[src/rtl/fluorescence_frame_tx.sv]
// UART transmitter for photon-count measurements: one 10-byte frame
// (sync, add count, subtract count, XOR checksum) per accepted measurement, 8N1.
module fluorescence_frame_tx #(
    parameter int unsigned CLKS_PER_BIT = 434,
    parameter logic [7:0]  SYNC_BYTE    = 8'hA5
) (
    input  logic        clock_in,
    input  logic        reset,
    input  logic [31:0] add_count_in,
    input  logic [31:0] subtract_count_in,
    input  logic        frame_valid,
    output logic        frame_ready,
    output logic        tx_out,
    output logic        busy
);

    localparam int unsigned TIMER_W   = (CLKS_PER_BIT > 1) ? $clog2(CLKS_PER_BIT) : 1;
    localparam int unsigned LAST_BYTE = 9;
    localparam logic [TIMER_W-1:0] BIT_LAST = TIMER_W'(CLKS_PER_BIT - 1);

    typedef enum logic [1:0] {IDLE, START, DATA, STOP} state_t;

    state_t             state;
    logic [TIMER_W-1:0] timer;
    logic [2:0]         bit_cnt;
    logic [3:0]         byte_idx;
    logic [7:0]         shift;
    logic [31:0]        add_q;
    logic [31:0]        sub_q;
    logic [7:0]         csum_q;

    logic [7:0] in_csum_c;
    logic [3:0] next_idx_c;
    logic [7:0] next_byte_c;

    // Checksum over the eight count bytes as presented on the accept edge
    always_comb begin
        in_csum_c = add_count_in[7:0]   ^ add_count_in[15:8]
                  ^ add_count_in[23:16] ^ add_count_in[31:24]
                  ^ subtract_count_in[7:0]   ^ subtract_count_in[15:8]
                  ^ subtract_count_in[23:16] ^ subtract_count_in[31:24];
    end

    // Byte to load after the current byte's stop bit (byte 0 is loaded on accept)
    always_comb begin
        next_idx_c  = byte_idx + 4'd1;
        next_byte_c = csum_q;
        case (next_idx_c)
            4'd1:    next_byte_c = add_q[7:0];
            4'd2:    next_byte_c = add_q[15:8];
            4'd3:    next_byte_c = add_q[23:16];
            4'd4:    next_byte_c = add_q[31:24];
            4'd5:    next_byte_c = sub_q[7:0];
            4'd6:    next_byte_c = sub_q[15:8];
            4'd7:    next_byte_c = sub_q[23:16];
            4'd8:    next_byte_c = sub_q[31:24];
            default: next_byte_c = csum_q;
        endcase
    end

    always_ff @(posedge clock_in or negedge reset) begin
        if (!reset) begin
            state       <= IDLE;
            timer       <= '0;
            bit_cnt     <= '0;
            byte_idx    <= '0;
            shift       <= '0;
            add_q       <= '0;
            sub_q       <= '0;
            csum_q      <= '0;
            tx_out      <= 1'b1;
            frame_ready <= 1'b1;
            busy        <= 1'b0;
        end else begin
            case (state)
                IDLE: begin
                    if (frame_valid) begin
                        add_q       <= add_count_in;
                        sub_q       <= subtract_count_in;
                        csum_q      <= in_csum_c;
                        byte_idx    <= '0;
                        shift       <= SYNC_BYTE;
                        timer       <= BIT_LAST;
                        tx_out      <= 1'b0;
                        frame_ready <= 1'b0;
                        busy        <= 1'b1;
                        state       <= START;
                    end
                end
                START: begin
                    if (timer == '0) begin
                        timer   <= BIT_LAST;
                        bit_cnt <= '0;
                        tx_out  <= shift[0];
                        state   <= DATA;
                    end else begin
                        timer <= timer - TIMER_W'(1);
                    end
                end
                DATA: begin
                    if (timer == '0) begin
                        timer <= BIT_LAST;
                        if (bit_cnt == 3'd7) begin
                            tx_out <= 1'b1;
                            state  <= STOP;
                        end else begin
                            shift   <= {1'b0, shift[7:1]};
                            tx_out  <= shift[1];
                            bit_cnt <= bit_cnt + 3'd1;
                        end
                    end else begin
                        timer <= timer - TIMER_W'(1);
                    end
                end
                STOP: begin
                    if (timer == '0) begin
                        if (byte_idx == 4'(LAST_BYTE)) begin
                            frame_ready <= 1'b1;
                            busy        <= 1'b0;
                            state       <= IDLE;
                        end else begin
                            byte_idx <= next_idx_c;
                            shift    <= next_byte_c;
                            timer    <= BIT_LAST;
                            tx_out   <= 1'b0;
                            state    <= START;
                        end
                    end else begin
                        timer <= timer - TIMER_W'(1);
                    end
                end
                default: state <= IDLE;
            endcase
        end
    end

endmodule

[config.mk]
export PLATFORM = asap7
export DESIGN_NAME = fluorescence_frame_tx
export DESIGN_NICKNAME = d
export VERILOG_FILES = /design/src/rtl/fluorescence_frame_tx.sv
export SDC_FILE = /design/constraint.sdc
export NUM_CORES = 1
export LEC_CHECK = 0
export ABC_AREA = 1
export ABC_CLOCK_PERIOD_IN_PS = 220
export BUFFER_PORTS_ARGS = -buffer_cell BUFx3_ASAP7_75t_R
export CORE_ASPECT_RATIO = 0.8
export CORE_MARGIN = 3
export CORE_UTILIZATION = 45
export CORNER = BC
export CTS_CLUSTER_DIAMETER = 8
export DETAILED_ROUTE_END_ITERATION = 8
export GPL_TIMING_DRIVEN = 0
export PLACE_DENSITY = 0.65
export SETUP_SLACK_MARGIN = 15.0
export SLEW_MARGIN = 5
export SYNTH_ARGS = -nofsm -noshare
export SYNTH_HDL_FRONTEND = slang
export SYNTH_SLANG_ARGS = --single-unit
export TNS_END_PERCENT = 20
[constraint.sdc]
# times in ps, capacitances in fF
create_clock -name clock_in -period 220 [get_ports clock_in]
set_input_delay 55 -clock clock_in [delete_from_list [all_inputs] [get_ports clock_in]]
set_output_delay 55 -clock clock_in [all_outputs]
set_load 1 [all_outputs]
==> results.tsv, run 1 <==
metric	value	unit
detailed placer's ending HPWL	1.76	mm
P per Cell Area	9500	nW/um^2
wire per inst	2.39	um
vias in the first global route	5986	
final wirelength	2.25	mm
RD Place Congestion	0.563	
Root Buffer	BUFx4	
M2 wire length	811	um
die area	416	sq um
Die H	18.8	um
Global Route M3 Usage	11.8	%
r2r endpoint	add_q[10]$_DFFE_PN0P_	
Netlist cell types	36	
critical path type	register to register	
Final Util	55.4	%
leakage power	67.3	nW
startpoint of the worst register-to-register path	state[1]$_DFFE_PN0P_	
first-pass GRT wire length	3.41	mm
worst-path fanout max	10	
total track usage	6.50	%
Core Rows	46	
M3 routed WL	1.01	mm
Setup crit start kind	register	
IO Pins	70	
Core Box Area	199	sq um
CTS clock-pin slew for the worst setup and hold paths	22	ps
reg-to-reg slack, setup	12	ps
status	finished, final reports clean	
WP data arrival	245	ps
Slew headroom	68.3	%
sequential area share after synthesis	41.3	%
CTS Hold Bufs	0	
largest net degree at the start of global routing	49	
Clock Sinks	101	
Synth Warn #	1	
post-route setup TNS	0	ps
# nets final	912	
die span in x	22.1	um
Routed Antenna Nets	0	
post-synthesis cell count	650	
Max Clock Skew	4.26	ps
maximum clock rate	4.80	GHz
Ant. Diodes	0	
Area Overhead vs Synth	18.6	%
Worst Hold Class	primary input to asynchronous set/reset pin	
M4 Routed Length	271	um
global route total overflow	0	
Vias	6487	
final worst path period need	208	ps
FF+latch count, synth	101	
Final Slew Violations	0	
Critical Path RT	257	ps
RSZ-0062 raised after global routing	true	
input/output buffers	68	
share of cells above drive strength 1	30.6	%
H-tree levels	3	
VDD IR-drop max	3.63	mV
CTS Buf Count	9	
Tot Pwr	0.00105	W
hold slack	4.67	ps
worst skew pair latency	51	ps
Final Cycle Share	94.6	%
vias per cell	6.89	
initial DRC count	151	
M4 Track Usage GR	2.48	%
syn_area_per_cell	0.143	sq um
Clock Tree Buf Depth	2	
mapped cell area	92.8	sq um
M2 GRT Util	14.6	%
worst slew pin tran	101	ps
CTS tree	built	
final hold viol count	0	
DRC Markers	0	
final setup fails	0	
CP Capture Type	register	
busiest grt layer	M2	
Initial Util	46.7	%
FF-to-FF path depth	6	
max-cap viol count	0	
1st-pass router iterations	4	
area by class of cell:
type                            count  area [sq um]
Buffer                             33          2.92
Clock buffer                       13          1.41
Clock inverter                      3         0.233
Fill cell                        1046          88.5
Inverter                           91          4.16
Multi-Input combinational cell    424          48.0
Sequential cell                   101          38.3
Tap cell                           92          2.68
Tie cell                          101          4.42
Timing Repair Buffer               84          7.93
metrics by stage:
stage / std cells / setup slack [ps] / instance area [sq um]
final: 942 / 11.8 / 110
after global placement: 910 / 8.76 / 106
after global routing: 942 / 8.60 / 110
after detailed placement: 912 / 8.06 / 106
after CTS: 930 / 9.39 / 108
after floorplan: 750 / 24.7 / 97.1
critical path, cell delays in order, from the launching register on:
cell	delay, ps
DFFASRHQNx1	44
BUFx4f	20
AND2x2	21
NAND2x1	23
BUFx3	30
BUFx2	29
OA21x2	21
worst max-delay path by stage:
stage,startpoint,end,depth (start not counted)
2_1_floorplan,timer[1]$_DFFE_PN0P_,shift[0]$_DFFE_PN0P_,7
3_3_place_gp,state[1]$_DFFE_PN0P_,add_q[29]$_DFFE_PN0P_,6
3_5_place_dp,state[1]$_DFFE_PN0P_,sub_q[2]$_DFFE_PN0P_,6
4_1_cts,byte_idx[2]$_DFFE_PN0P_,shift[3]$_DFFE_PN0P_,8
5_1_grt,state[1]$_DFFE_PN0P_,add_q[10]$_DFFE_PN0P_,6
6_report,state[1]$_DFFE_PN0P_,add_q[10]$_DFFE_PN0P_,6
metal layers:
metal	up-vias	part of all wire, %
M7	-	0
M6	0	0
M5	0	7.0
M4	73	12
M3	404	45
M2	3606	36
M1	2404	-
placed cells by master (no fill, tap or decap), types with 19 or more instances in the layout:
master	count
NAND3x1	19
OAI21x1	23
BUFx2	22
AO21x1	64
INVx1	83
AND3x1	44
DFFASRHQNx1	101
TIEHIx1	101
OA21x2	34
XOR2x2	62
NAND2x1	63
NOR2x1	35
BUFx3	86
what timing repair did:
item,4_1_cts,5_1_grt
pin swaps,0,8
resized for setup,3,16
setup buffers,2,12
endpoints found under the setup margin,39,41
flip-flops by register name, indices dropped and copies added (netlist names), 2 cells and up:
signal,count
sub_q,32
byte_idx,4
timer,9
csum_q,8
state,2
add_q,32
shift,8
bit_cnt,3
report_power, final:
| part | switching (W) | leakage, nW | internal [W] |
|---|---|---|---|
| Sequential | 0 | 11.0 | 0.000436 |
| Combinational | 0.0000919 | 55.1 | 0.000128 |
| Clock | 0.000231 | 1.24 | 0.000158 |
kinds of logic after synthesis:
| logic type | synth area share (%) |
|---|---|
| AO/OA/AOI/OAI | 18.7 |
| XOR/XNOR | 11.2 |
| buffers and inverters | 7.23 |
| flip-flops | 41.3 |
| other | 0.0471 |
| AND/OR/NAND/NOR | 21.5 |
cells in the mapped netlist, drive strengths merged:
library cell | count | area share (%)
DFFASRHQN | 101 | 41
INV | 91 | 4.4
NAND2 | 67 | 6.4
AO21 | 64 | 6.0
XOR2 | 62 | 11
AND3 | 45 | 4.3
NOR2 | 41 | 4.2
OA21 | 34 | 3.7
BUF | 33 | 2.8
OAI21 | 23 | 2.9
NAND3 | 20 | 3.6
AOI21 | 18 | 2.3
AOI211 | 7 | 1.3
OR5 | 7 | 0.88
AND2 | 5 | 0.47
AND4 | 5 | 0.57
AO22 | 5 | 0.71
AOI22 | 5 | 0.79
NOR3 | 5 | 0.86
OAI22 | 5 | 0.79
XNOR2 | 3 | 0.52
AO221 | 1 | 0.16
OR2 | 1 | 0.094
OR4 | 1 | 0.11
TIEHI | 1 | 0.047
No activity file was read; power rests on OpenSTA's default activity.
==> inputs of run 2 (changes only) <==
--- a/config.mk
+++ b/config.mk
@@ -8,6 +8,9 @@
 export ABC_AREA = 1
 export ABC_CLOCK_PERIOD_IN_PS = 220
 export BUFFER_PORTS_ARGS = -buffer_cell BUFx3_ASAP7_75t_R
+export CAP_MARGIN = 20
+export CELL_PAD_IN_SITES_DETAIL_PLACEMENT = 1
+export CELL_PAD_IN_SITES_GLOBAL_PLACEMENT = 1
 export CORE_ASPECT_RATIO = 0.8
 export CORE_MARGIN = 3
 export CORE_UTILIZATION = 45
@@ -15,7 +18,7 @@
 export CTS_CLUSTER_DIAMETER = 8
 export DETAILED_ROUTE_END_ITERATION = 8
 export GPL_TIMING_DRIVEN = 0
-export PLACE_DENSITY = 0.65
+export PLACE_DENSITY_LB_ADDON = 0.1
 export SETUP_SLACK_MARGIN = 15.0
 export SLEW_MARGIN = 5
 export SYNTH_ARGS = -nofsm -noshare
==> run 2 against run 1 <==
Sequential share of layout area shrank 0.68 points. Utilization increased by 1.1 points. Critical path depth is 1 higher. Register-to-register slack better by 3 ps. Global-route usage grew 0.42 points. Critical path type unchanged. Clock power rose by 13%. Critical endpoint is now tx_out$_DFFE_PN1P_.
==> results.tsv, run 2 (synthesized netlist as in run 1, its figures left out) <==
metric	value	unit
status	finished, final reports clean	
die span in x	22.1	um
Area Overhead vs Synth	20.9	%
DRC Markers	0	
CTS clock-pin slew for the worst setup and hold paths	23	ps
P per Cell Area	9790	nW/um^2
Routed Antenna Nets	0	
Setup crit start kind	register	
Critical Path RT	259	ps
Die H	18.8	um
Final Slew Violations	0	
FF-to-FF path depth	7	
Final Cycle Share	93.1	%
# nets final	932	
DP Area	106	sq um
Top Registers	add_q: 32 flops, sub_q: 32 flops, timer: 9 flops	
CTS tree	built	
Clock Sinks	101	
Int Power	0.000760	W
M2 GRT Util	15.6	%
global route total overflow	0	
wire per inst	2.53	um
multi-input combinational cell area	48.2	sq um
maximum clock rate	4.88	GHz
CP dominant cell by count	BUFx3	
IO Pins	70	
Setup WS post-layout	15.3	ps
1st-pass router iterations	4	
final worst path period need	205	ps
critical-path cell list	BUFx3, OR4x1, NOR2x2, AOI21x1, BUFx3, NAND2x1, OA21x2	
post-route setup TNS	0	ps
M4 Track Usage GR	2.14	%
share of cells above drive strength 1	32.6	%
post-route cell area	112	sq um
pre-CTS WS	6.60	ps
Final Util	56.5	%
slowest stage delay, CP	55	ps
final hold viol count	0	
RD Place Congestion	0.557	
hold slack	1.76	ps
initial DRC count	132	
vias per cell	6.90	
Initial Util	46.7	%
Global Route M3 Usage	13.3	%
final setup fails	0	
Max Clock Skew	5.99	ps
Worst Hold Class	primary input to asynchronous set/reset pin	
leakage power	70.2	nW
total track usage	6.92	%
worst-path fanout max	10	
RSZ-0062 raised after global routing	true	
Core Rows	46	
Vias	6636	
worst skew pair latency	53	ps
max-cap viol count	0	
Root Buffer	BUFx4	
sequential power share	39.6	%
CTS Buf Count	9	
first-pass GRT wire length	3.62	mm
Slew headroom	72.3	%
WP data arrival	243	ps
sw frac	30.8	%
Fillers	1439	
CP Capture Type	register	
Slowest cell on crit path	DFFASRHQNx1	
commonest non-fill, non-tap cell in the layout	BUFx3	
critical path type	register to register	
Ant. Diodes	0	
Clock Tree Buf Depth	2	
Core Box Area	199	sq um
H-tree levels	3	
largest net degree at the start of global routing	47	
VDD IR-drop max	5.14	mV
Logic pwr share	20.2	%
die area	416	sq um
vias in the first global route	6226	
sequential cell area	38.3	sq um
Clk network pwr share	40.2	%
final wirelength	2.44	mm
input/output buffers	68	
busiest grt layer	M2	
Psw	0.000339	W
detailed placer's ending HPWL	1.91	mm
worst slew pin tran	88.5	ps
leading cell types in the layout, fill and taps excluded	BUFx3, DFFASRHQNx1, TIEHIx1	
## run 2: per-stage QoR
stage,cells,power (W)
after global placement,910,0.000666
final,962,0.00110
after detailed placement,912,0.000672
after global routing,962,0.00113
after CTS,930,0.00110
after floorplan,750,0.000595
## run 2: what timing repair did
item,4_1_cts,5_1_grt
setup buffers,2,30
setup endpoints to repair,39,45
gates cloned,0,2
resized for setup,3,23
pin swaps,0,13
hold buffers,0,0
## run 2: area by class of cell
class	instances	share of cell area (%)
well taps	92	2.39
multi-input cells	425	43.0
inverters	91	3.72
clock buffers	13	1.46
repair buffers	103	8.48
tie cells	101	3.94
clock inverters	3	0.260
flip-flops and latches	101	34.1
plain buffers	33	2.66
## run 2: worst paths after layout
kind / startpoint / to / slack [ps]
max: byte_idx[0]$_DFFE_PN0P_ / tx_out$_DFFE_PN1P_ / 15
min: reset / bit_cnt[2]$_DFFE_PN0P_ / 2
max reg2reg: byte_idx[0]$_DFFE_PN0P_ / tx_out$_DFFE_PN1P_ / 15
min reg2reg: busy$_DFFE_PN0P_ / busy$_DFFE_PN0P_ / 39
max in group asynchronous: reset / add_q[7]$_DFFE_PN0P_ / 125
min in group clock_in: add_count_in[17] / add_q[17]$_DFFE_PN0P_ / 13
## run 2: layer usage
metal	vias up	part of all wire [%]	wire length, um
M7	-	0	0
M6	0	0	0
M5	0	5.8	141
M4	74	9.4	228
M3	361	47	1150
M2	3755	38	915
M1	2446	-	-
## run 2: power groups by stage
stage,combinational [W],clock [W],sequential [W]
finish,0.000222,0.000441,0.000435
global route,0.000231,0.000463,0.000435
CTS,0.000222,0.000446,0.000435
detailed placement,0.000221,0,0.000450
global placement,0.000215,0,0.000451
floorplan,0.000145,0,0.000450
## run 2: critical path, delay by kind of cell, from the launching register on
kind	cells	cell delay [ps]
and+or+nand+nor	3	63
DFF	1	55
buffers and inverters	2	43
AOI/OAI and AO/OA	2	30
==> inputs of run 3 (changes only) <==
--- a/config.mk
+++ b/config.mk
@@ -18,8 +18,8 @@
 export CTS_CLUSTER_DIAMETER = 8
 export DETAILED_ROUTE_END_ITERATION = 8
 export GPL_TIMING_DRIVEN = 0
+export HOLD_SLACK_MARGIN = 12.0
 export PLACE_DENSITY_LB_ADDON = 0.1
-export SETUP_SLACK_MARGIN = 15.0
 export SLEW_MARGIN = 5
 export SYNTH_ARGS = -nofsm -noshare
 export SYNTH_HDL_FRONTEND = slang
==> run 3 against run 2 <==
Largest power group unchanged. Register-to-register slack got worse by 11 ps. Utilization shrank 1.9 points. Sequential cell count is the same. Maximum frequency shrank 4.9%. Die area stayed put. Critical path depth up 1. Clock-buffer cell count unchanged. Critical endpoint is now shift[3]$_DFFE_PN0P_. Clock power about the same.
==> results.tsv, run 3 (synthesized netlist as in run 1, its figures left out) <==
metric	value	unit
critical path type	register to register	
CP top delay family	simple AND/OR/NAND/NOR gates	
die area	416	sq um
Int Power	0.000761	W
Core Box Area	199	sq um
Final Cycle Share	97.9	%
vias per cell	6.93	
postcts setup bufs	0	
DRC Markers	0	
wire per inst	2.58	um
global route total overflow	0	
CTS clock-pin slew for the worst setup and hold paths	23	ps
first-pass GRT wire length	3.62	mm
Slew headroom	68.2	%
Critical Path RT	257	ps
critical-path cell list	BUFx2, NOR3x1, NAND2x1, NAND2x1, NOR3x1, NAND3x1, AOI21x1, AOI21x1	
Clock Tree Buf Depth	2	
die span in x	22.1	um
Core Rows	46	
# nets final	900	
sequential cell area	38.3	sq um
largest net degree at the start of global routing	47	
Setup crit start kind	register	
Max Clock Skew	5.73	ps
Top Registers	add_q: 32 flops, sub_q: 32 flops, timer: 9 flops	
Logic pwr share	20.2	%
vias in the first global route	6229	
number of buffers and inverters on the critical path	1	
initial DRC count	138	
pre-CTS WS	6.60	ps
Slowest cell on crit path	DFFASRHQNx1	
status	finished, final reports clean	
hold slack	13.0	ps
Vias	6446	
final wirelength	2.40	mm
detailed placer's ending HPWL	1.91	mm
worst slew pin tran	102	ps
final hold viol count	0	
CP Capture Type	register	
WP data arrival	253	ps
Ant. Diodes	0	
final worst path period need	215	ps
Final Slew Violations	0	
H-tree levels	3	
share of cells above drive strength 1	28.9	%
RD Place Congestion	0.557	
Area Overhead vs Synth	17.0	%
sw frac	30.8	%
leakage power	64.7	nW
Worst Hold Class	primary input to asynchronous set/reset pin	
worst-path fanout max	10	
Clk network pwr share	40.1	%
sequential power share	39.6	%
Setup WS post-layout	4.65	ps
Final Util	54.7	%
RSZ-0062 raised after global routing	true	
multi-input combinational cell area	47.7	sq um
CTS tree	built	
Die H	18.8	um
slowest stage delay, CP	55	ps
P per Cell Area	10100	nW/um^2
CTS Buf Count	9	
worst skew pair latency	53	ps
IO Pins	70	
total track usage	6.91	%
Routed Antenna Nets	0	
Initial Util	46.7	%
input/output buffers	68	
reg-to-reg slack, setup	5	ps
leading cell types in the layout, fill and taps excluded	DFFASRHQNx1, TIEHIx1, INVx1	
Root Buffer	BUFx4	
max-cap viol count	0	
Clock Sinks	101	
1st-pass router iterations	4	
Fillers	1416	
final setup fails	0	
maximum clock rate	4.64	GHz
VDD IR-drop max	5.10	mV
Psw	0.000338	W
[run 3: cell count changes in the layout (fill, tap and decap cells not counted), sizes merged]
cell  delta
BUF     -31
NOR2     -1
[run 3: cell type report]
class,instances,share of cell area [%]
inverters,91,3.79
clock buffers,13,1.50
multi-input cells,424,44.0
repair buffers,72,6.21
flip-flops and latches,101,35.3
well taps,92,2.47
clock inverters,3,0.269
tie cells,101,4.07
plain buffers,33,2.41
[run 3: worst paths after layout]
| kind | startpoint | endpoint | depth (start not counted) |
|---|---|---|---|
| max | byte_idx[2]$_DFFE_PN0P_ | shift[3]$_DFFE_PN0P_ | 8 |
| min | reset | bit_cnt[2]$_DFFE_PN0P_ | 2 |
| max reg2reg | byte_idx[2]$_DFFE_PN0P_ | shift[3]$_DFFE_PN0P_ | 8 |
| min reg2reg | busy$_DFFE_PN0P_ | busy$_DFFE_PN0P_ | 1 |
| max in group asynchronous | reset | add_q[7]$_DFFE_PN0P_ | 4 |
| min in group clock_in | add_count_in[18] | add_q[18]$_DFFE_PN0P_ | 2 |
[run 3: timing repair]
item	4_1_cts	5_1_grt
resized for setup	0	1
endpoints found under the setup margin	0	33
hold buffers	1	1
hold endpoints to repair	17	1
[run 3: per-layer routing]
layer | vias to the layer above | routed length, um | GRT usage, %
M7 | - | 0 | 0
M4 | 69 | 244 | 2.16
M6 | 0 | 0 | 0
M1 | 2381 | - | -
M3 | 365 | 1130 | 13.3
M2 | 3631 | 890 | 15.5
M5 | 0 | 136 | 2.71
[run 3: power by group through the flow]
stage	Clock, W	Sequential (W)	Combinational (W)
after global placement	0	0.000451	0.000215
final	0.000441	0.000435	0.000222
after global routing	0.000463	0.000435	0.000231
after detailed placement	0	0.000450	0.000221
after CTS	0.000446	0.000435	0.000222
after floorplan	0	0.000450	0.000145
[run 3: stage by stage]
step                      cells  instance area [sq um]  total power, W  TNS [ps]
after detailed placement    912                    106        0.000672         0
final                       930                    109         0.00110         0
after global routing        930                    109         0.00113     -1.61
after global placement      910                    106        0.000666         0
after CTS                   929                    108         0.00110         0
after floorplan             750                   97.1        0.000595         0
